--- config.mk ---
export PLATFORM = ihp-sg13g2
export DESIGN_NAME = ifetch
export DESIGN_NICKNAME = d
export VERILOG_FILES = /design/src/rtl/ifetch.sv
export SDC_FILE = /design/constraint.sdc
export NUM_CORES = 1
export LEC_CHECK = 0
export BUFFER_PORTS_ARGS = -buffer_cell sg13g2_buf_4
export CORE_MARGIN = 22
export CORE_UTILIZATION = 62
export CTS_BUF_LIST = sg13g2_buf_16
export DETAILED_ROUTE_END_ITERATION = 8
export PLACE_DENSITY_LB_ADDON = 0.12
export SYNTH_ARGS = -nofsm -noshare
export SYNTH_HDL_FRONTEND = slang
export SYNTH_SLANG_ARGS = --single-unit
--- constraint.sdc ---
create_clock -name clk -period 3.25 [get_ports clk]
set_clock_uncertainty 0.2 [all_clocks]
set_input_delay 0.325 -clock clk [delete_from_list [all_inputs] [get_ports clk]]
set_output_delay 0.325 -clock clk [all_outputs]
set_load 0.05 [all_outputs]
--- src/rtl/ifetch.sv ---
// ifetch: instruction fetch stage. Keeps the fetch PC, issues one request at
// a time to instruction memory over req/ack, buffers returned words in a
// 2-entry queue and presents the head to the decoder. Handles redirects
// from decode/execute and freezes on HALT until reset.
module ifetch #(
  parameter int              PCW      = 8,
  parameter logic [PCW-1:0]  RESET_PC = '0
) (
  input  logic           clk,
  input  logic           rst_n,
  output logic           imem_req,
  output logic [PCW-1:0] imem_addr,
  input  logic           imem_ack,
  input  logic [15:0]    imem_rdata,
  output logic [15:0]    o,
  output logic           o_valid,
  output logic [PCW-1:0] o_pc,
  input  logic           dec_ready,
  input  logic           h,
  input  logic           pcwe,
  input  logic [PCW-1:0] pc_new,
  output logic           halted
);

  localparam logic [1:0] S_IDLE = 2'd0;  // no request outstanding
  localparam logic [1:0] S_WAIT = 2'd1;  // one request outstanding
  localparam logic [1:0] S_DROP = 2'd2;  // outstanding request, data discarded
  localparam logic [1:0] S_HALT = 2'd3;  // frozen until reset

  logic [1:0]     state, state_nxt;
  logic [PCW-1:0] fetch_pc, fetch_pc_nxt;
  logic [1:0]     count, count_nxt;
  logic           req_nxt;
  logic [PCW-1:0] addr_nxt;
  logic           push, do_pop, flush;
  logic           halt_ev, redir_ev;
  logic [1:0]     wr_idx;

  logic [15:0]    q_instr [2];
  logic [PCW-1:0] q_pc    [2];

  // Head of the queue goes straight to the decoder; NOP/0 when empty.
  assign o_valid = (count != 2'd0);
  assign o       = o_valid ? q_instr[0] : 16'h0000;
  assign o_pc    = o_valid ? q_pc[0]    : '0;

  // HALT takes priority over a redirect; both only count with a valid head.
  assign halt_ev  = h & o_valid;
  assign redir_ev = pcwe & o_valid & ~h;

  // Next-state, PC and queue-control decode.
  // NOTE: every always_comb output gets a default first so no path leaves a
  // value unassigned, which would otherwise infer a latch.
  always_comb begin
    state_nxt    = state;
    fetch_pc_nxt = fetch_pc;
    push         = 1'b0;
    do_pop       = 1'b0;
    flush        = 1'b0;
    if (state != S_HALT) begin
      if (halt_ev) begin
        state_nxt = S_HALT;
      end else if (redir_ev) begin
        // The redirecting instruction is consumed by the flush; any request
        // still waiting for its ack has its data thrown away in DROP.
        flush        = 1'b1;
        fetch_pc_nxt = pc_new;
        state_nxt    = (imem_req & ~imem_ack) ? S_DROP : S_IDLE;
      end else begin
        do_pop = o_valid & dec_ready;
        case (state)
          S_IDLE: begin
            if (imem_req) begin
              if (imem_ack) begin
                push         = 1'b1;
                fetch_pc_nxt = fetch_pc + 1'b1;
              end else begin
                state_nxt = S_WAIT;
              end
            end
          end
          S_WAIT: begin
            if (imem_ack) begin
              push         = 1'b1;
              fetch_pc_nxt = fetch_pc + 1'b1;
              state_nxt    = S_IDLE;
            end
          end
          S_DROP: begin
            if (imem_ack) state_nxt = S_IDLE;
          end
          default: state_nxt = state;
        endcase
      end
    end

    if (flush) count_nxt = 2'd0;
    else       count_nxt = count + {1'b0, push} - {1'b0, do_pop};

    // New word lands behind whatever survives this cycle's pop.
    wr_idx = count_nxt - 2'd1;

    // Request stays up while outstanding; a new one goes out from IDLE only
    // while the queue has room, which keeps count + outstanding <= 2.
    req_nxt  = (state_nxt == S_WAIT) || (state_nxt == S_DROP) ||
               ((state_nxt == S_IDLE) && (count_nxt != 2'd2));
    addr_nxt = (state_nxt == S_IDLE) ? fetch_pc_nxt : imem_addr;
  end

  // Control state and registered outputs, synchronous active-low reset.
  // NOTE: sequential state uses non-blocking assignments so every register
  // samples the pre-edge values regardless of statement order.
  always_ff @(posedge clk) begin
    if (!rst_n) begin
      state     <= S_IDLE;
      fetch_pc  <= RESET_PC;
      count     <= 2'd0;
      imem_req  <= 1'b0;
      imem_addr <= RESET_PC;
      halted    <= 1'b0;
    end else begin
      state     <= state_nxt;
      fetch_pc  <= fetch_pc_nxt;
      count     <= count_nxt;
      imem_req  <= req_nxt;
      imem_addr <= addr_nxt;
      halted    <= (state_nxt == S_HALT);
    end
  end

  // Queue storage: shift on pop, write the acked word at the tail.
  // NOTE: the data entries are not reset; count alone says which are valid
  // and the outputs are masked while the queue is empty.
  always_ff @(posedge clk) begin
    if (do_pop) begin
      q_instr[0] <= q_instr[1];
      q_pc[0]    <= q_pc[1];
    end
    if (push) begin
      q_instr[wr_idx[0]] <= imem_rdata;
      q_pc[wr_idx[0]]    <= fetch_pc;
    end
  end

endmodule

--- ihp-sg13g2_excerpts/config.mk ---
# From ihp-sg13g2/config.mk (excerpt)
# The design's config.mk overrides what is set with ?=.
export DONT_USE_CELLS += \
sg13g2_lgcp_1 \
sg13g2_sighold \
sg13g2_slgcp_1 \
sg13g2_dfrbp_2
export IO_PLACER_V ?= Metal2
export IO_PLACER_H ?= Metal3
export MIN_ROUTING_LAYER    ?= Metal2
export MAX_ROUTING_LAYER    ?= Metal5
--- ihp-sg13g2_excerpts/tech.lef ---
# From ihp-sg13g2/lef/sg13g2_tech.lef (excerpt)
LAYER Metal2
  TYPE ROUTING ;
  DIRECTION VERTICAL ;
  PITCH 0.48 ;
  WIDTH 0.20 ;
END Metal2
LAYER Metal3
  TYPE ROUTING ;
  DIRECTION HORIZONTAL ;
  PITCH 0.42 ;
  WIDTH 0.20 ;
END Metal3
LAYER Metal4
  TYPE ROUTING ;
  DIRECTION VERTICAL ;
  PITCH 0.48 ;
  WIDTH 0.20 ;
END Metal4
LAYER Metal5
  TYPE ROUTING ;
  DIRECTION HORIZONTAL ;
  PITCH 0.42 ;
  WIDTH 0.20 ;
END Metal5
# From ihp-sg13g2/lef/sg13g2_stdcell.lef (excerpt)
SITE CoreSite
  CLASS CORE ;
  SIZE 0.48 BY 3.78 ;
END CoreSite
--- ihp-sg13g2_excerpts/setRC.tcl ---
# From ihp-sg13g2/setRC.tcl (excerpt)
# kohm/um and pF/um, for estimates until the routed wires are extracted.
set_layer_rc -layer Metal2 -resistance 2.53519E-03 -capacitance 1.69121E-04
set_layer_rc -layer Metal3 -resistance 1.54329E-03 -capacitance 1.82832E-04
set_layer_rc -layer Metal4 -resistance 6.31424E-04 -capacitance 1.66454E-04
set_layer_rc -layer Metal5 -resistance 6.84051E-04 -capacitance 8.57431E-05
set_wire_rc -signal -resistance 2.07259E-03 -capacitance 1.73072E-04
set_wire_rc -clock -resistance 2.48603E-03 -capacitance 1.44812E-04
--- ihp-sg13g2_excerpts/cells.lib ---
/* An excerpt, not the whole library; the values are those that the flow read. Cells: for some kinds
   of gate, the type with the most total area after synthesis (run 1). Some cells of the worst setup
   path after synthesis (run 1) are included. Some of that path's arcs have their delay table, with
   only the index points near the path's slews and loads. Everything else is left out. */
/* ihp-sg13g2/lib/sg13g2_stdcell_typ_1p20V_25C.lib */
library (sg13g2_stdcell_typ_1p20V_25C) {
  delay_model : table_lookup;
  capacitive_load_unit (1,pf);
  leakage_power_unit : "1pW";
  time_unit : "1ns";
  voltage_unit : "1V";
  nom_temperature : 25;
  nom_voltage : 1.2;
  operating_conditions (sg13g2_stdcell_typ_1p20V_25C) {
    process : 1;
    temperature : 25;
    voltage : 1.2;
  }
  lu_table_template (TIMING_DELAY_7x7ds1) {
    variable_1 : input_net_transition;
    variable_2 : total_output_net_capacitance;
  }
  cell (sg13g2_a21oi_1) {
    area : 9.072;
    cell_leakage_power : 114.477;
    pin (Y) {
      direction : "output";
      function : "!((A1*A2)+B1)";
    }
    pin (A1) {
      direction : "input";
      capacitance : 0.00301392;
      rise_capacitance : 0.00298592;
      fall_capacitance : 0.00304192;
    }
    pin (A2) {
      direction : "input";
      capacitance : 0.00304949;
      rise_capacitance : 0.00309582;
      fall_capacitance : 0.00300316;
    }
    pin (B1) {
      direction : "input";
      capacitance : 0.00287829;
      rise_capacitance : 0.0029488;
      fall_capacitance : 0.00280779;
    }
  }
  cell (sg13g2_and2_1) {
    area : 9.072;
    cell_leakage_power : 137.61;
    pin (X) {
      direction : "output";
      function : "(A*B)";
      timing () {
        related_pin : "B";
        timing_sense : positive_unate;
        timing_type : combinational;
        cell_rise (TIMING_DELAY_7x7ds1) {
          index_1 ("0.0966, 0.174, 0.3294");
          index_2 ("0.0234, 0.039, 0.0648");
          values ( \
            "0.171414, 0.21506, 0.286705", \
            "0.19369, 0.237393, 0.309169", \
            "0.226618, 0.270243, 0.341977" \
          );
        }
      }
    }
    pin (A) {
      direction : "input";
      capacitance : 0.00254256;
      rise_capacitance : 0.00254437;
      fall_capacitance : 0.00254074;
    }
    pin (B) {
      direction : "input";
      capacitance : 0.00253612;
      rise_capacitance : 0.0025895;
      fall_capacitance : 0.00248274;
    }
  }
  cell (sg13g2_buf_1) {
    area : 7.2576;
    pin (X) {
      direction : "output";
      function : "A";
      timing () {
        related_pin : "A";
        timing_sense : positive_unate;
        timing_type : combinational;
        cell_rise (TIMING_DELAY_7x7ds1) {
          index_1 ("0.0186, 0.0966");
          index_2 ("0.0648, 0.108");
          values ( \
            "0.230819, 0.350969", \
            "0.26469, 0.385024" \
          );
        }
      }
    }
    pin (A) {
      direction : "input";
      capacitance : 0.00226339;
      rise_capacitance : 0.00229273;
      fall_capacitance : 0.00223405;
    }
  }
  cell (sg13g2_buf_16) {
    area : 45.36;
    cell_leakage_power : 1385.39;
    pin (X) {
      direction : "output";
      function : "A";
    }
    pin (A) {
      direction : "input";
      capacitance : 0.0170499;
      rise_capacitance : 0.0173358;
      fall_capacitance : 0.016764;
    }
  }
  cell (sg13g2_buf_4) {
    area : 14.5152;
    pin (X) {
      direction : "output";
      function : "A";
      timing () {
        related_pin : "A";
        timing_sense : positive_unate;
        timing_type : combinational;
        cell_rise (TIMING_DELAY_7x7ds1) {
          index_1 ("0.0186, 0.0966");
          index_2 ("0.001, 0.0936");
          values ( \
            "0.0708627, 0.146472", \
            "0.112562, 0.189354" \
          );
        }
      }
    }
    pin (A) {
      direction : "input";
      capacitance : 0.00370215;
      rise_capacitance : 0.0038592;
      fall_capacitance : 0.00354511;
    }
  }
  cell (sg13g2_dfrbpq_1) {
    area : 48.9888;
    cell_leakage_power : 510.516;
    pin (Q) {
      direction : "output";
      function : "IQ";
      timing () {
        related_pin : "CLK";
        timing_sense : non_unate;
        timing_type : rising_edge;
        cell_rise (TIMING_DELAY_7x7ds1) {
          index_1 ("0.0186, 0.0966, 0.174");
          index_2 ("0.001, 0.0234");
          values ( \
            "0.156312, 0.221556", \
            "0.193883, 0.259702", \
            "0.219552, 0.28525" \
          );
        }
      }
    }
    pin (CLK) {
      direction : "input";
      capacitance : 0.00276968;
      rise_capacitance : 0.00296935;
      fall_capacitance : 0.00253673;
    }
    pin (D) {
      direction : "input";
      capacitance : 0.00141962;
      rise_capacitance : 0.00140953;
      fall_capacitance : 0.00142972;
    }
    pin (RESET_B) {
      direction : "input";
      capacitance : 0.00508666;
      rise_capacitance : 0.00509659;
      fall_capacitance : 0.00507838;
    }
    ff (IQ,IQN) {
      clear : "RESET_B'";
      clocked_on : "CLK";
      next_state : "D";
    }
  }
  cell (sg13g2_inv_4) {
    area : 10.8864;
    pin (Y) {
      direction : "output";
      function : "!(A)";
      timing () {
        related_pin : "A";
        timing_sense : negative_unate;
        timing_type : combinational;
        cell_rise (TIMING_DELAY_7x7ds1) {
          index_1 ("0.0186, 0.0966");
          index_2 ("0.001, 0.0936, 0.156");
          values ( \
            "0.01671, 0.0844096, 0.127816", \
            "0.031066, 0.126824, 0.17191" \
          );
        }
      }
    }
    pin (A) {
      direction : "input";
      capacitance : 0.0112211;
      rise_capacitance : 0.0114223;
      fall_capacitance : 0.0110198;
    }
  }
  cell (sg13g2_mux2_1) {
    area : 18.144;
    cell_leakage_power : 246.339;
    pin (X) {
      direction : "output";
      function : "(!S*A0)+(S*A1)";
    }
    pin (A0) {
      direction : "input";
      capacitance : 0.00278055;
      rise_capacitance : 0.00282301;
      fall_capacitance : 0.00273808;
    }
    pin (A1) {
      direction : "input";
      capacitance : 0.00288461;
      rise_capacitance : 0.0029269;
      fall_capacitance : 0.00284232;
    }
    pin (S) {
      direction : "input";
      capacitance : 0.00505031;
      rise_capacitance : 0.00509659;
      fall_capacitance : 0.00500403;
    }
  }
  cell (sg13g2_nor2_2) {
    area : 10.8864;
    pin (Y) {
      direction : "output";
      function : "!(A+B)";
      timing () {
        related_pin : "A";
        timing_sense : negative_unate;
        timing_type : combinational;
        cell_fall (TIMING_DELAY_7x7ds1) {
          index_1 ("0.0186, 0.0966, 0.174");
          index_2 ("0.001, 0.0234, 0.039");
          values ( \
            "0.0236448, 0.0508169, 0.0683908", \
            "0.0488899, 0.091966, 0.11369", \
            "0.0630889, 0.119788, 0.147083" \
          );
        }
      }
    }
    pin (A) {
      direction : "input";
      capacitance : 0.00580332;
      rise_capacitance : 0.0057576;
      fall_capacitance : 0.00584904;
    }
    pin (B) {
      direction : "input";
      capacitance : 0.00560432;
      rise_capacitance : 0.00575112;
      fall_capacitance : 0.00545751;
    }
  }
}
; ---- Word-level counts from Yosys, hierarchy flattened
; Memories as Yosys holds them, arrays and structs flattened.
; Cells that the tools add are included.
[totals]
ff_bits = 22
ram_bits = 48
inputBits = 30
out_inout_bits = 35
elab_cells = 66
mem_count = 2
[classes]
addsub = 4
n_eq_ne = 7
muxes = 33
bitwise = 7
n_reduce_logical = 7
[memory_table]
columns = memory, words, width, read_ports, rd_ports_with_merged_regs, wr, line_no
row1 = q_instr, 2, 16, 2, 0, 2, 39  ; logic [15:0] q_instr [2];
row2 = q_pc, 2, 8, 2, 0, 2, 40  ; logic [PCW-1:0] q_pc [2];
[ops]
columns = cell, n
row1 = two-way mux 8 bit, 6
row2 = two-way mux 16 bit, 1
row3 = two-way mux 2 bit, 8
row4 = case mux 8 bit (2 select lines), 1
row5 = two-way mux 1 bit, 15
row6 = adder 8 x 1 -> 8 bit (second input constant), 1
row7 = equality test 2 bit (second input constant), 3
row8 = bitwise AND 1 bit, 5
row9 = equality test 2 x 1 -> 1 bit (second input constant), 2
row10 = zero test 2 bit, 2
row11 = inequality test 2 bit (second input constant), 2
row12 = case mux 2 bit (2 select lines), 1
row13 = adder 2 x 1 -> 2 bit, 1
row14 = logical OR 1 bit, 2
row15 = NOT 1 bit, 2
row16 = case mux 1 bit (2 select lines), 1
row17 = nonzero test 2 bit, 1
row18 = OR reduction 2 bit, 1
row19 = subtractor 2 x 1 -> 2 bit, 1
row20 = logical AND 1 bit, 1
row21 = subtractor 1 bit (second input constant), 1

; ---- Longest topological paths before layout
; Gate-level depths: netlist (run 1).
[depth]
word_depth = 12
mapped_depth = 9
depth_no_buf = 6

; ---- Worst setup path after synthesis (run 1)
; OpenSTA, ideal clock, no wires.
[synth_timing]
path_type = register to output
startpoint = register count[0]
endpoint = output o[13]
arrival_ns = 1.046
setup_slack_ns = 1.679
stages_incl_launch_ff = 7
path_buffers = 3
path_cell_list = dfrbpq_1 > buf_4 > nor2_2 > inv_4 > buf_2 > buf_1 > and2_1
[synth_via]
elab_chain_cells = 2
[synth_rtl]
columns = item, line_no
row1 = from (decl), 32  ; logic [1:0] count, count_nxt;
row2 = from (signal assigned), 124  ; count <= count_nxt;
row3 = nonzero test 2 bit, 43  ; assign o_valid = (count != 2'd0);
row4 = net o_valid, 16  ; output logic o_valid,
row5 = two-way mux 16 bit, 44  ; assign o = o_valid ? q_instr[0] : 16'h0000;
row6 = to (decl), 15  ; output logic [15:0] o,
; The timed path passes the listed nets, and every way through them passes these cells.

; ---- Worst setup path in the final report (run 1)
[layout_timing]
startpoint = register count[1]
endpoint = output o_pc[2]
[layout_via]
elab_chain_cells = 2
[layout_rtl]
columns = item, line_no
row1 = nonzero test 2 bit, 43
row2 = two-way mux 8 bit, 45  ; assign o_pc = o_valid ? q_pc[0] : '0;
row3 = to (decl), 17  ; output logic [PCW-1:0] o_pc,
; Every way passes these cells.

; ---- Cells and area after synthesis (run 1), for the excerpt's cell types
[synth_cells_by_type]
columns = cell, n, total_area_um2
row1 = dfrbpq_1, 70, 3429.2
row2 = mux2_1, 73, 1324.5
row3 = and2_1, 33, 299.4
row4 = a21oi_1, 21, 190.5
row5 = buf_16, 4, 181.4
row6 = buf_4, 4, 58.1
row7 = buf_1, 7, 50.8
row8 = nor2_2, 4, 43.5
row9 = inv_4, 1, 10.9
row10 = types not in the excerpt (28), 163, 1676.4
row11 = all cells, 380, 7264.7

; ---- Cell delays on the worst setup path before layout (run 1)
; OpenSTA, ideal clock, no wires.
[synth_path_start]
path_type = register to output
launch_clk_at_ns = 0.0000
[synth_path_arcs]
columns = cell, pins, edge_in_out, in_slew_ns, load_cap_pF, cell_delay_ns, out_arrival_ns
row1 = dfrbpq_1, CLK -> Q, rise -> rise, 0.0000, 0.0039, 0.1557, 0.1557
row2 = buf_4, A -> X, rise -> rise, 0.0281, 0.0288, 0.0987, 0.2544
row3 = nor2_2, A -> Y, rise -> fall, 0.0458, 0.0230, 0.0645, 0.3189
row4 = inv_4, A -> Y, fall -> rise, 0.0545, 0.0318, 0.0501, 0.3690
row5 = buf_2, A -> X, rise -> rise, 0.0453, 0.0259, 0.1072, 0.4762
row6 = buf_1, A -> X, rise -> rise, 0.0640, 0.0733, 0.2742, 0.7504
row7 = and2_1, B -> X, rise -> rise, 0.3051, 0.0500, 0.2957, 1.0461
[synth_path_end]
arrival_ns = 1.0461
required_ns = 2.7250
setup_slack_ns = 1.6789

==> summary.md, run 1 <==
The clock transition at the registers of the reported paths was 0.02 ns; the largest fanout of any net on the critical path was 8. The tightest min-delay check is of the in -> reg type. The tools report the clock latency of the later-clocked register in the worst-skew pair as 0.21 ns.

The share of the clock period used by the worst path came out at 63.1%. Area of the mapped netlist: 7260 µm². Dividing the detail-routed via count by the number of cells gives 6.04.

The run gives 10.5 mm as the HPWL reported at the end of detailed placement. The internal portion of the total power is 2.28 mW. From synthesis to final layout, the design area changed by 26.6%. Measured against its own limit, the worst slew margin works out to 82.5%. The number of clock sinks seen by CTS was 70. Summed over all cells, the static leakage comes to 217 nW. The critical path goes through nor2_2 > inv_4 > buf_1 > buf_1 > buf_1 > buf_1 > and2_1 > buf_4. The tree is rooted in a sg13g2_buf_16. The max-fanout violation count was 1; the number of maximum-capacitance violations was 0.

The count of fill cells added during filler insertion was 432. The first global-routing pass estimated 21.1 mm of wire. After clock tree synthesis, the flow added hold-fix buffers numbering 0. After synthesis the netlist holds a flip-flop and latch count of 70. The run gives 12.9% as the portion of total power attributed to combinational logic. The run finished, with violations left. After floorplanning, the core was sized to cover 11400 µm².

The actual transition at the worst max-transition pin works out to 0.438 ns. The total of warnings raised by yosys was 1; the total via count in the routed design was 3242. Sequential element share of the synthesized area: 47.2%. The logs give 487 MHz for the maximum clock frequency and 0 for the number of remaining DRC errors. The first detailed-routing pass ran for 4 iterations. The most used routing layer was Metal2. In the final layout, flip-flops and latches occupy 3430 µm². Tap insertion was completed with 0 tapcells.

The final reports fail on fanout limit. The repair_antennas step left the layout with diodes totalling 0. The effective utilization at floorplan was 63.6%.

After detailed routing, the average wire length per cell comes to 25.6 µm. Global routing used 0.316% of the available Metal4 tracks. For this design the top-level I/O count stands at 65.

Among the stages of the critical path, the cell type that occurs most often is sg13g2_buf_1. Commonest register cell after synthesis: sg13g2_dfrbpq_1. The count of nets left with antenna violations once routing finished came out at 0.

Across the VDD grid, the largest voltage drop is 0.00279 V. The largest single stage delay on the critical path is 0.22 ns. The run gives 8.03% as the total global routing track utilization. The clock tree synthesis step divided the H-tree into 4 levels. Of all cell types, the one taking the most synthesized area is sg13g2_dfrbpq_1. The initial antenna violation count is 0, and the post-synthesis average cell area is 19.1 µm². Summed over all layers, the routed wires come to 13.7 mm. At the end of routability-driven placement, the weighted congestion stood at 0.525. Of the total power, the share spent switching nets is 19.0%. The tools report the remaining global-route overflow as 0.

Counting cells, the worst reg-to-reg path comes to 8. The worst endpoint data arrival time was 1.53 ns; the aggregate negative setup slack was 0 ns. Of the total power, the clock network draws 37.9%. The clock passes through at most 2 buffers.

The number of non-filler instances in the completed layout is 537, and the final critical path time including I/O delays and setup is 2.05 ns. The slowest stage of the critical path is the sg13g2_dfrbpq_1 cell. The buffer count from post-CTS setup fixing was 0. Along the worst hold path, the cell count comes to 3. By instance count, the leading cell after synthesis is sg13g2_mux2_1. In the final layout, the share of cells above drive strength 1 is 18.4%. At the worst endpoint, the required time is 2.72 ns. The switching power is 535 µW. The total CTS buffers is 17. Synthesized netlist cell count: 380. The power density normalized to cell area works out to 306 nW/µm². The run gives 49.2% as the sequential share of power. The number of library cell types mapped by synthesis is 37. The final hold violation count came out at 0. After floorplanning, the core was divided into 28 placement rows. The quantity of I/O buffers inserted on ports is 64. Setup repair after global routing left no endpoint under its margin.

The tightest hold path in the finished design has a slack of 0.108 ns. The width of the die is 152 µm. For the total instance count after detailed placement, the log shows 510. The tools report the global routing usage on Metal3 as 11.7%. The commonest cells after synthesis are sg13g2_mux2_1 (73), sg13g2_dfrbpq_1 (70), sg13g2_and2_1 (33), sg13g2_a21oi_1 (21).

The number of max-slew violations in the final report is 0, and the fraction of synthesized cell area taken by the top area cell type is 47.2%. Critical path capture point type: an output port. For the count of nets after finishing, the log shows 559. The vertical die dimension was 152 µm. The die covers 23200 µm².

The logs give 0 for the setup violation total in the final timing report and 3240 µm² for the area of the multi-input gates. The post-cts gate resize count was 0. The run gives 17 as the maximum number of pins on one net before global-route repair.

TritonCTS built the clock tree. Global routing used 21.3% of the available Metal2 tracks. The worst setup path is of the reg -> out kind. The run gives 3189 as the number of global-route vias before repair. After the first detailed-routing iteration, the DRC count stood at 224.

In the post-synthesis netlist, the biggest area contributors are sg13g2_dfrbpq_1 (47%), sg13g2_mux2_1 (18%), sg13g2_and2_1 (4.1%). STA classifies the critical path startpoint as a flip-flop.
worst max-delay path, delay by kind of cell, from the launching register on:
kind / cells / cell delay, ns
buffers and inverters: 6 / 0.86
flip-flops: 1 / 0.22
AND/OR/NAND/NOR: 2 / 0.23
cell families (layout without fill, tap and decap cells):
| family | count (synthesis) | after routing | share of synthesized area (%) |
|---|---|---|---|
| AOI/OAI and AO/OA | 63 | 63 | 9.04 |
| other | 1 | 70 | 0.0999 |
| DFF | 70 | 70 | 47.2 |
| muxes | 77 | 77 | 19.3 |
| buffers and inverters | 43 | 131 | 8.17 |
| xor gates and xnor gates | 1 | 1 | 0.200 |
| and+or+nand+nor | 125 | 125 | 16.0 |
layout make-up:
type / count / share of cell area (%)
clock buffers: 17 / 8.38
repair buffers: 92 / 12.3
multi-input cells: 266 / 35.2
inverters: 12 / 0.769
tie cells: 70 / 5.52
flip-flops and latches: 70 / 37.3
clock inverters: 10 / 0.592
layer usage:
layer / wire length (µm) / vias up
Metal2: 7200 / 1466
Metal3: 5780 / 141
Metal1: - / 1629
Metal4: 745 / 6
Metal5: 17 / -
path summary, 6_finish.rpt:
path	start	end	slack, ns
max reg2reg	state[1]	q_instr[1][14]	1.28
min	rst_n	fetch_pc[2]	0.11
max	count[1]	o_pc[2]	1.20
min reg2reg	q_pc[1][5]	q_pc[1][5]	0.12
cell usage in the layout, fill, tap and decap left out, types with 17 or more instances in the layout:
cell type,instances
sg13g2_inv_1,21
sg13g2_tiehi,70
sg13g2_buf_4,64
sg13g2_buf_1,28
sg13g2_buf_16,17
sg13g2_o21ai_1,20
sg13g2_a21oi_1,21
sg13g2_nand2_1,20
sg13g2_dfrbpq_1,70
sg13g2_mux2_1,73
sg13g2_and2_1,33
sg13g2_nor2_1,17
through the flow:
stage | instance area [µm²] | util [%] | setup slack, ns | power (mW)
after CTS | 9200 | 80.5 | 1.17 | 2.82
final | 9200 | 80.5 | 1.20 | 2.81
after floorplan | 7770 | - | 1.68 | 1.65
after global placement | 8380 | 73.3 | 1.33 | 1.73
after global routing | 9200 | 80.5 | 1.06 | 2.89
after detailed placement | 8380 | 73.3 | 1.27 | 1.75
state kept, by name, summed over array words and instances (netlist names):
name       flops
state          2
q_pc          16
fetch_pc       8
halted         1
count          2
imem_req       1
imem_addr      8
q_instr       32
power groups by stage:
stage / clock network [mW] / logic [mW] / registers [mW]
6_report: 1.07 / 0.363 / 1.38
2_1_floorplan: 0 / 0.275 / 1.38
3_5_place_dp: 0 / 0.357 / 1.39
5_1_grt: 1.11 / 0.389 / 1.39
3_3_place_gp: 0 / 0.347 / 1.38
4_1_cts: 1.08 / 0.363 / 1.38
Power figures use the tool's default switching activity.
==> run 2, diff against run 1 <==
Settings changed: CORE_UTILIZATION 62 to 58.
Clock period 3.25 ns to 2 ns, I/O delays scaled along.
==> summary.md, run 2 (synthesis results as in run 1) <==
The flow ran to the end, but the final reports show violations. The checks that failed: fanout limit. Leakage dissipation: 252 nW.

In the final layout, the share of cells above drive strength 1 is 17.7%. The number of placed instances, taps included, is 514. Adding up every negative setup slack in the final design gives 0 ns. STA puts the critical path data required time at 1.60 ns.

The critical path in this run is classified as reg -> out. The minimum hold slack is 0.0639 ns, and the H-tree depth reported by CTS is 4. For the initial antenna violation count, the log shows 0.

The largest fanout of any net on the critical path is 8. For the total via count in the routed design, the log shows 3152. Pin placement for this block handled 65 I/O pins. Relative to the synthesized area, the layout overhead comes to 30.9%. TritonCTS built the clock tree.

The worst slack after detailed placement came out at 0.333 ns. At the pin with the least slew margin, the transition time is 0.318 ns. Setup repair after global routing left no endpoint under its margin. Entering global routing, the biggest net connects 17 pins. For the remaining global-route overflow, the log shows 0. The critical path capture point type was an output port. The clock latency of the later-clocked register in the worst-skew pair was 0.21 ns. For the maximum VDD drop, the log shows 0.00474 V. Using the TritonRoute via totals, the vias-per-cell ratio works out to 5.65.

Highest-delay cell along the critical path: sg13g2_dfrbpq_1. The number of global-route vias before repair is 3347, and the count of nets after finishing is 580. Register name with the most flops: q_instr.

The maximum number of buffers from clock root to sink was 2; the well-tap cell count was 0. The total global routing track utilization is 8.20%, and the number of flip-flops under the largest register name is 32. The tools report the setup violation total in the final timing report as 0.

The final critical path time including I/O delays and setup works out to 1.81 ns. For the max-fanout violation count, the log shows 1. Before antenna repair, the detailed router went through 4 iterations.

The critical path goes through nor2_2 > inv_4 > buf_1 > buf_1 > buf_1 > and2_1 > buf_4. The most common cell after layout, fill and taps aside is sg13g2_mux2_1. The die is 156 µm tall. The final hold violation count is 0.

The number of clock sinks seen by CTS was 70. The tools report the number of remaining DRC errors as 0. The number of max-slew violations in the final report was 0. After routing the design area is 9510 µm². The worst setup path is launched from a flip-flop. In the final layout, the registers with the most flip-flops are q_instr (32), q_pc (16).

For the worst setup path, the data arrival time is 1.41 ns. The type of the most critical hold path was in -> reg. Once the floorplan was initialized, standard cells occupied 59.5% of the core. The final critical path takes up 90.5% of the cycle. The total CTS buffers was 17; the final weighted congestion in routability-driven placement was 0.498. The die covers 24300 µm². The setup slack of the critical path after layout came out at 0.190 ns. The floorplan has 29 rows. The clock transition at the registers of the reported paths was 0.02 ns; the power density normalized to cell area was 483 nW/µm².

The tools report the number of non-filler instances in the completed layout as 558. The total area inside the core boundary comes to 12200 µm². The width of the die is 156 µm. After detailed routing, the average wire length per cell comes to 25.3 µm.

The run gives 10.5 mm as the HPWL reported at the end of detailed placement. The tree is rooted in a sg13g2_buf_16. The global-route wire length before repair came out at 21.9 mm. The delay of the slowest cell on the worst path came out at 0.23 ns. Leaving out fill and tap cells, the most frequent cells in the layout are sg13g2_mux2_1 (73), sg13g2_dfrbpq_1 (70), sg13g2_tiehi (70), sg13g2_buf_4 (64), sg13g2_and2_1 (33). The worst pin sits at a relative slew slack of 87.3%. The number of antenna diodes in the final layout is 0. After detailed routing, the total wire length is 14.1 mm.

After the first detailed-routing iteration, the DRC count stood at 186. Among the stages of the critical path, the cell type that occurs most often is sg13g2_buf_1. The count of buffers added on input and output ports is 64. In this run the cell area measured after placement is 8400 µm². The maximum clock frequency is 553 MHz, and the buffer count from post-CTS setup fixing is 0. The number of maximum-capacitance violations was 0; the residual antenna-violating net count after detailed routing was 0.
-- run 2: cell types whose count changed in the layout (fill, tap and decap cells not counted), sizes merged --
cell | previous run | this run
dlygate4sd3 | 0 | 17
buf | 109 | 113
-- run 2: timing repair --
| item | 4_1_cts | 5_1_grt |
|---|---|---|
| hold buffers | 17 | 0 |
| hold endpoints to repair | 33 | 0 |
| gates resized for setup | 0 | 0 |
-- run 2: area by class of cell --
class                   count  area, µm²
multi-input cells         266       3240
repair buffers            113       1440
clock inverters            10       54.4
fillers                   485       2700
inverters                  12       70.8
tie cells                  70        508
flip-flops and latches     70       3430
clock buffers              17        771
-- run 2: through the flow --
stage | util (%) | total power, mW
after floorplan | - | 2.69
after global placement | 68.8 | 2.82
after detailed placement | 68.8 | 2.84
after CTS | 77.9 | 4.62
after global routing | 77.9 | 4.73
final | 77.9 | 4.59
-- run 2: path summary, 6_finish.rpt --
kind / slack [ns] / end / start / cells after the start
worst max register to register: 0.35 / imem_addr[5] / state[1] / 7
worst max-delay path: 0.19 / o_pc[1] / count[1] / 7
worst min-delay path: 0.06 / fetch_pc[7] / pc_new[7] / 4
worst min register to register: 0.11 / q_instr[1][14] / q_instr[1][14] / 1
-- run 2: power breakdown --
| group | internal [mW] | switching, mW | total [mW] |
|---|---|---|---|
| Sequential | 2.17 | 0.0783 | 2.24 |
| Combinational | 0.312 | 0.299 | 0.611 |
| Clock | 1.24 | 0.499 | 1.74 |
| Total | 3.72 | 0.876 | 4.59 |
-- run 2: critical path: cells and delay by family (launching register included) --
family / cells / cell delay (ns)
buffers and inverters: 5 / 0.75
DFF: 1 / 0.23
and+or+nand+nor: 2 / 0.23
-- run 2: per-layer routing --
metal / wire, µm / track usage, %
Metal2: 7640 / 21.9
Metal3: 5890 / 12.1
Metal4: 582 / 0.115
Metal5: 20 / 0
==> run 3, diff against run 2 <==
Settings changed: CORE_ASPECT_RATIO set to 2.
==> summary.md, run 3 (synthesis results as in run 1) <==
Counting I/O delays and the setup requirement, the final critical path takes 1.76 ns. The cell family with the largest share of critical-path delay was buffers and inverters. The first global-routing pass estimated 22.2 mm of wire.

The run gives 0 as the number of max-slew violations in the final report. The number of flip-flops under the largest register name works out to 32. STA classifies the critical path endpoint as an output port. For the relative slew slack, the log shows 83.5%. The tools report the initial antenna violation count as 0. Leaving out fill and tap cells, the most frequent cell in the layout is sg13g2_mux2_1. Cells fill 78.0% of the core in the end.

The number of standard-cell rows in the floorplan was 41; the worst slack after detailed placement was 0.307 ns. Global routing used 22.8% of the available Metal2 tracks. Counting the buffers created by CTS gives 17. The total length of routed wires is 14.3 mm. The layer flagged by global routing as most heavily used is Metal2. The H-tree depth reported by CTS was 4.

Traced cell by cell, the critical path runs through nor2_2 > inv_4 > buf_1 > buf_1 > buf_1 > and2_1 > buf_4. Iteration count of the initial detailed-routing pass: 4. Compared with the post-synthesis result, the final layout area differs by 31.0%. Clock tree synthesis found a total of 70 sinks. Register name with the most flops: q_instr. Leaving out fill and tap cells, the most frequent cells in the layout are sg13g2_mux2_1 (73), sg13g2_dfrbpq_1 (70), sg13g2_tiehi (70), sg13g2_buf_4 (66), sg13g2_and2_1 (33). The share of the clock period used by the worst path is 87.8%, and the number of vias per cell is 5.82. Post-CTS repair changed the size of 0 cells. Counting buffers and inverters, the worst setup path is 7 cells deep. Dividing the detail-routed wire length by the instance count gives 25.7 µm. The critical path is of the reg -> out type. The vertical die dimension was 202 µm; the number of hold buffers added after cts was 16.

The power density normalized to cell area works out to 482 nW/µm². The initial utilization of the core area, before any placement, comes to 59.5%. On the final layout, the worst hold slack is 0.0542 ns. The multi-input combinational cells in the finished layout cover a total of 3240 µm².

For the post-route total power, the log shows 4.59 mW. The share of post-route cells with drive strength above 1 came out at 18.7%. The final hold violation count was 0.

The max-fanout violation count was 1; the HPWL reported at the end of detailed placement was 11.1 mm. Measured along the x axis, the die boundary spans 123 µm. The clock reaches the later pin of the worst-skew pair after 0.21 ns. The run gives 12200 µm² as the core area.

The checks that failed: fanout limit. Setup repair after global routing left no endpoint under its margin. The tools report the setup violation total in the final timing report as 0. The count of fill cells added during filler insertion is 504. Of all nets on the critical path, the largest fanout is 7.

Setup slack of the critical path after layout: 0.244 ns. The maximum VDD drop is 0.00273 V. For the worst setup path, the data arrival time is 1.36 ns. For the worst setup path, the data required time is 1.60 ns. In this design, the stage delay of the slowest critical-path cell is 0.23 ns.

TritonCTS built the clock tree. The die covers 24900 µm². In the final layout, the registers with the most flip-flops are q_instr (32), q_pc (16). STA classifies the critical path startpoint as a flip-flop. The tightest min-delay check is of the in -> reg type.

Count of nets after finishing: 579. The global routing usage on Metal3 came out at 9.96%. The congestion estimate from routability-driven global placement came to 0.540. The maximum number of pins on one net before global-route repair was 17; the Metal4 usage was 1.22%.

The run gives 250 nW as the leakage dissipation. The tools report the top-level port count as 65. Antenna diode instance count: 0. The run finished, with violations left.

The longest clock path from root to sink contains 2 buffers. In the routed design, unresolved DRC markers number 0. Aggregate negative setup slack: 0 ns.

For this floorplan the total number of well-tap instances is 0. The quantity of I/O buffers inserted on ports is 64, and the residual antenna-violating net count after detailed routing is 0. The run gives 569 MHz as the maximum clock frequency.

The total via count in the routed design was 3239; the actual transition at the worst max-transition pin was 0.414 ns. The number of maximum-capacitance violations came out at 0. The logs give 3203 for the number of global-route vias before repair and 8.04% for the total global routing track utilization. For the area of all sequential standard cells, the log shows 3430 µm². The run gives 0 as the remaining global-route overflow. The tools report the clock root buffer as sg13g2_buf_16. Clock-pin slew was measured on the worst setup and hold paths at 0.02 ns.

After clock tree synthesis, the setup repair step added 0 buffers. The critical path contains buffers and inverters numbering 5 combined. The run gives 214 as the DRC marker count from the first detailed-route iteration. The most repeated library cell on the critical path was sg13g2_buf_1.

The highest-delay cell along the critical path was sg13g2_dfrbpq_1. The worst hold path was traced through 4 stages. Worst-case reg-to-reg path depth: 6.
==> run 3: cell count changes in the layout (fill, tap and decap cells not counted) <==
| cell | delta |
|---|---|
| sg13g2_buf_2 | +3 |
| sg13g2_buf_1 | -6 |
| sg13g2_buf_4 | +2 |
==> run 3: area by class of cell <==
| cell class | count | share of cell area, % |
|---|---|---|
| Clock inverter | 10 | 0.572 |
| Sequential cell | 70 | 36.0 |
| Timing Repair Buffer | 112 | 15.2 |
| Tie cell | 70 | 5.34 |
| Multi-Input combinational cell | 266 | 34.0 |
| Clock buffer | 17 | 8.10 |
| Inverter | 12 | 0.743 |
==> run 3: power by group <==
part	internal, mW	switching, mW
clock network	1.24	0.494
registers	2.17	0.0747
logic	0.313	0.300
total	3.72	0.869
==> run 3: per-stage QoR <==
stage	instance area (µm²)	std cells
after floorplan	7770	449
after global placement	8420	513
after detailed placement	8420	513
after CTS	9500	556
after global routing	9520	557
final	9520	557
==> run 3: worst register-to-register path: cells and delay by family, from the launching register on <==
| family | cells | stage delay (ns) |
|---|---|---|
| buf+inv | 2 | 0.37 |
| flops | 1 | 0.23 |
| simple gates | 3 | 0.63 |
| mux | 1 | 0.15 |
==> run 3: path summary, 6_finish.rpt <==
check               start             to  slack, ns
min reg2reg  imem_addr[0]   imem_addr[0]       0.11
min             pc_new[7]    fetch_pc[7]       0.05
max reg2reg      state[1]  q_instr[1][5]       0.31
max              count[0]          o[11]       0.24
==> run 3: per-layer routing <==
layer / vias to the layer above / share of wire (%) / routed length, µm
Metal1: 1668 / - / -
Metal2: 1436 / 56 / 8040
Metal3: 135 / 36 / 5220
Metal4: 0 / 7.3 / 1040
Metal5: - / 0 / 0
